**src/rtl/shifter_pkg.sv**
```systemverilog
// rtl/shifter_pkg.sv - shift op encodings shared by the shifter stage and its core
package shifter_pkg;

    localparam int SHIFT_W = 2;

    typedef enum logic [SHIFT_W-1:0] {
        SH_NONE = 2'b00,
        SH_LSL  = 2'b01,
        SH_LSR  = 2'b10,
        SH_ASR  = 2'b11
    } shift_op_t;

endpackage

```
**src/rtl/shifter_core.sv**
```systemverilog
// rtl/shifter_core.sv - combinational single-position shifter between Rm and the ALU B-mux
module shifter_core
    import shifter_pkg::*;
#(
    parameter int WIDTH = 16
) (
    input  logic [WIDTH-1:0]   in,
    input  logic [SHIFT_W-1:0] shift,
    output logic [WIDTH-1:0]   out,
    output logic               carry
);

    always_comb begin
        out   = in;
        carry = 1'b0;
        case (shift_op_t'(shift))
            SH_NONE: begin
                out   = in;
                carry = 1'b0;
            end
            SH_LSL: begin
                out   = {in[WIDTH-2:0], 1'b0};
                carry = in[WIDTH-1];
            end
            SH_LSR: begin
                out   = {1'b0, in[WIDTH-1:1]};
                carry = in[0];
            end
            SH_ASR: begin
                // Sign bit is replicated so a negative operand stays negative.
                out   = {in[WIDTH-1], in[WIDTH-1:1]};
                carry = in[0];
            end
            default: begin
                out   = in;
                carry = 1'b0;
            end
        endcase
    end

endmodule

```
**src/rtl/shifter_stage.sv**
```systemverilog
// rtl/shifter_stage.sv - execute-stage shifter with combinational result and valid-qualified register copy
module shifter_stage
    import shifter_pkg::*;
#(
    parameter int WIDTH = 16
) (
    input  logic               clk,
    input  logic               rst,
    input  logic [WIDTH-1:0]   in,
    input  logic [SHIFT_W-1:0] shift,
    input  logic               in_valid,
    output logic [WIDTH-1:0]   out,
    output logic               carry,
    output logic [WIDTH-1:0]   out_q,
    output logic               carry_q,
    output logic               out_valid
);

    logic [WIDTH-1:0] res_d, res_q;
    logic             cry_d, cry_q;
    logic             vld_d, vld_q;

    shifter_core #(
        .WIDTH (WIDTH)
    ) u_core (
        .in    (in),
        .shift (shift),
        .out   (out),
        .carry (carry)
    );

    // Result and carry only load on valid; valid itself is re-sampled every edge.
    always_comb begin
        res_d = res_q;
        cry_d = cry_q;
        vld_d = in_valid;
        if (in_valid) begin
            res_d = out;
            cry_d = carry;
        end
    end

    always_ff @(posedge clk or negedge rst) begin
        if (!rst) begin
            res_q <= '0;
            cry_q <= 1'b0;
            vld_q <= 1'b0;
        end else begin
            res_q <= res_d;
            cry_q <= cry_d;
            vld_q <= vld_d;
        end
    end

    assign out_q     = res_q;
    assign carry_q   = cry_q;
    assign out_valid = vld_q;

endmodule

```
**config.mk**
```make
export PLATFORM = asap7
export DESIGN_NAME = shifter_stage
export DESIGN_NICKNAME = d
export VERILOG_FILES = /design/src/rtl/shifter_pkg.sv /design/src/rtl/shifter_core.sv /design/src/rtl/shifter_stage.sv
export SDC_FILE = /design/constraint.sdc
export NUM_CORES = 1
export LEC_CHECK = 0
export BUFFER_PORTS_ARGS = -buffer_cell BUFx4_ASAP7_75t_R
export CORE_MARGIN = 1
export CORE_UTILIZATION = 33
export CORNER = WC
export CTS_CLUSTER_SIZE = 16
export DETAILED_ROUTE_END_ITERATION = 12
export PLACE_DENSITY = 0.65
export RECOVER_POWER = 100
export SLEW_MARGIN = 20
export SYNTH_ARGS = -nofsm -noshare
export SYNTH_HDL_FRONTEND = slang
export SYNTH_SLANG_ARGS = --single-unit
```
**constraint.sdc**
```tcl
# times in ps, capacitances in fF
create_clock -name clk -period 249 [get_ports clk]
set_input_delay 0 -clock clk [delete_from_list [all_inputs] [get_ports clk]]
set_output_delay 0 -clock clk [all_outputs]
set_load 2 [all_outputs]
```
==> impl_metrics.env <==
export IMPL_min_period_ps=237
export IMPL_endpoint_kind="output pin"
export IMPL_synth_cell_types=23
export IMPL_finClkSkew_ps=0
export IMPL_worstMarginPinSlew_ps=127
export IMPL_core_area_um2=63.0
export IMPL_fin_tns_setup_ps=0
export IMPL_start_kind="primary input"
export IMPL_p_per_area_mw_per_mm2=6790
export IMPL_grt_pass1_wl_um=741
export IMPL_first_iter_violations=27
export IMPL_dp_hpwl_um=353
export IMPL_finalPower_uw=193
export IMPL_fmax_mhz=4220
export IMPL_leakagePower_nw=291
export IMPL_slew_headroom_pct=60.2
export IMPL_cts_setup_buffers=0
export IMPL_routabilityCongestion=0.515
export IMPL_drc=0
export IMPL_setup_slack_ps=11.9
export IMPL_max_stage_delay_ps=54
export IMPL_area_growth_pct=30.7
export IMPL_syn_area_per_cell_um2=0.121
export IMPL_fin_cells=301
export IMPL_synth_seq_area_share_pct=31.4
export IMPL_async_reset_ff_share_pct=100
export IMPL_wl_um=471
export IMPL_crit_type="primary input to output pin"
export IMPL_critPathSlowestCell="BUFx4"
export IMPL_grt_max_degree=20
export IMPL_min_path_type="primary input to flop"
export IMPL_io_pins=56
export IMPL_drv_cap=0
export IMPL_path_clk_slew_ps=48
export IMPL_cts_sinks=18
export IMPL_htree_levels=1
export IMPL_rsz0062_at_grt="false"
export IMPL_synth_warnings=1
export IMPL_worst_ep_required_time_ps=249
export IMPL_timing_hold_ws_ps=5.71
export IMPL_synth_seq_cells=18
export IMPL_maxSlewViolCount=0
export IMPL_grt_pass1_vias=1624
export IMPL_die_w_um=10.1
export IMPL_cpMostUsedCell="BUFx4"
export IMPL_rows=29
export IMPL_cts_tree="done"
export IMPL_crit_chain="BUFx4 -> INVx2 -> AO21x1 -> OA21x2 -> BUFx4"
export IMPL_timing_final_crit_share_pct=95.2
export IMPL_synthFlopType="DFFASRHQNx1"
export IMPL_path_buf_inv=3
export IMPL_initial_utilization_pct=34.5
export IMPL_io_buffers=55
export IMPL_dp_cells=291
export IMPL_dr_pass1_iters=3
export IMPL_numCtsBuffers=3
export IMPL_vdd_drop_max_uv=1820
export IMPL_n_antenna_cell=0
export IMPL_track_usage_pct=5.72
export IMPL_cp_top_family="buffers and inverters"
export IMPL_worstPathMaxFanout=19
export IMPL_status="finished, final reports clean"
export IMPL_post_drt_via_cell_ratio=5.74
export IMPL_num_vias=1728
export IMPL_post_drt_wl_per_cell_um=1.56
export IMPL_synthCells=179
export IMPL_post_place_ws_ps=16.2
export IMPL_place_area_um2=27.8
export IMPL_nFillCells=379
export IMPL_die_area_um2=102
export IMPL_ant_nets=0
export IMPL_layout_nets=266
export IMPL_clock_latency_ps=66
export IMPL_cts_root_buf="BUFx2"
export IMPL_seq_area_um2=6.82
export IMPL_grt_overflow=0
export IMPL_drive_gt1_share_pct=55.6
export IMPL_finalSetupViolations=0
export IMPL_utilization_pct=45.1
export IMPL_multiInputGateArea_um2=11.1
export IMPL_fp_dieH_um=10.1
export IMPL_netlist_area_um2=21.7
export IMPL_final_area_um2=28.4
export IMPL_worstPathArrival_ps=237
export IMPL_cts_path_max_buffers=2
export IMPL_hold_viol=0
report_power, final:
group | switching (mW) | internal, mW
registers | 0.00497 | 0.0661
clock network | 0.0205 | 0.00978
logic | 0.0381 | 0.0533
cell families after synthesis:
kind of cell,Yosys count,share of synthesized area (%)
AOI/OAI and AO/OA,50,24.0
other,1,0.201
buffers and inverters,47,17.4
and+or+nand+nor,63,27.0
DFF,18,31.4
path summary, 6_finish.rpt:
path | endpoint | slack (ps) | startpoint | cells after the start
worst max register to register | out_q[7] | 51 | out_q[7] | 2
max in group asynchronous | out_q[13] | 194 | rst | 4
min in group asynchronous | out_q[5] | 18 | rst | 4
worst min-delay path | out_q[0] | 6 | in[1] | 3
worst min register to register | out_q[0] | 103 | out_q[0] | 2
worst max-delay path | out[9] | 12 | shift[0] | 5
cell type report:
| cell class | instances | area share, % |
|---|---|---|
| flip-flops and latches | 18 | 24.0 |
| clock buffers | 3 | 0.770 |
| repair buffers | 70 | 24.2 |
| well taps | 58 | 5.95 |
| tie cells | 18 | 2.77 |
| multi-input cells | 113 | 39.0 |
| inverters | 21 | 3.29 |
flip-flops by register name (all words and copies together), names as in the netlist:
| register | cells |
|---|---|
| out_q | 16 |
| out_valid | 1 |
| carry_q | 1 |
repair_timing:
item	CTS	global route
hold buffers	7	0
endpoints found under the hold margin	21	0
gates resized for setup	0	0
worst register-to-register path, stage delays in order (launching register included):
cell         delay (ps)
DFFASRHQNx1         110
NAND2x1              28
OA211x2              41
per-layer routing:
metal / vias to the layer above / routed length, µm / global-route usage, %
M4: 31 / 51 / 2.51
M3: 97 / 201 / 10.3
M7: - / 0 / 0
M1: 684 / - / -
M5: 0 / 27 / 2.62
M6: 0 / 0 / 0
M2: 916 / 190 / 12.7
Yosys cell counts, drive strengths merged, types with 2 or more instances:
cell	number	area [µm²]
OA21	15	1.53
INV	21	0.962
OA211	14	1.63
OR3	14	1.22
BUF	26	2.81
DFFASRHQN	18	6.82
AO21	17	1.49
OR2	14	1.22
AND3	2	0.175
NAND2	16	1.40
AO22	2	0.277
AND2	16	1.75
layout by cell type, fill, tap and decap left out:
cell         netlist  routed
AND2x2            10      10
AND2x4             6       6
AND3x1             2       2
AO21x1            17      17
AO221x1            1       1
AO22x1             1       1
AO22x2             1       1
BUFx2              7      15
BUFx3             10       1
BUFx4              0      55
BUFx6f             8       2
DFFASRHQNx1       18      18
INVx1             19      20
INVx2              1       1
NAND2x1           16      16
NOR2x1             1       1
OA211x2           14      14
OA21x2            15      15
OA22x2             1       1
OR2x2             14      14
OR3x1             14      14
TIEHIx1            1      18
(Power assumes the default switching activity.)
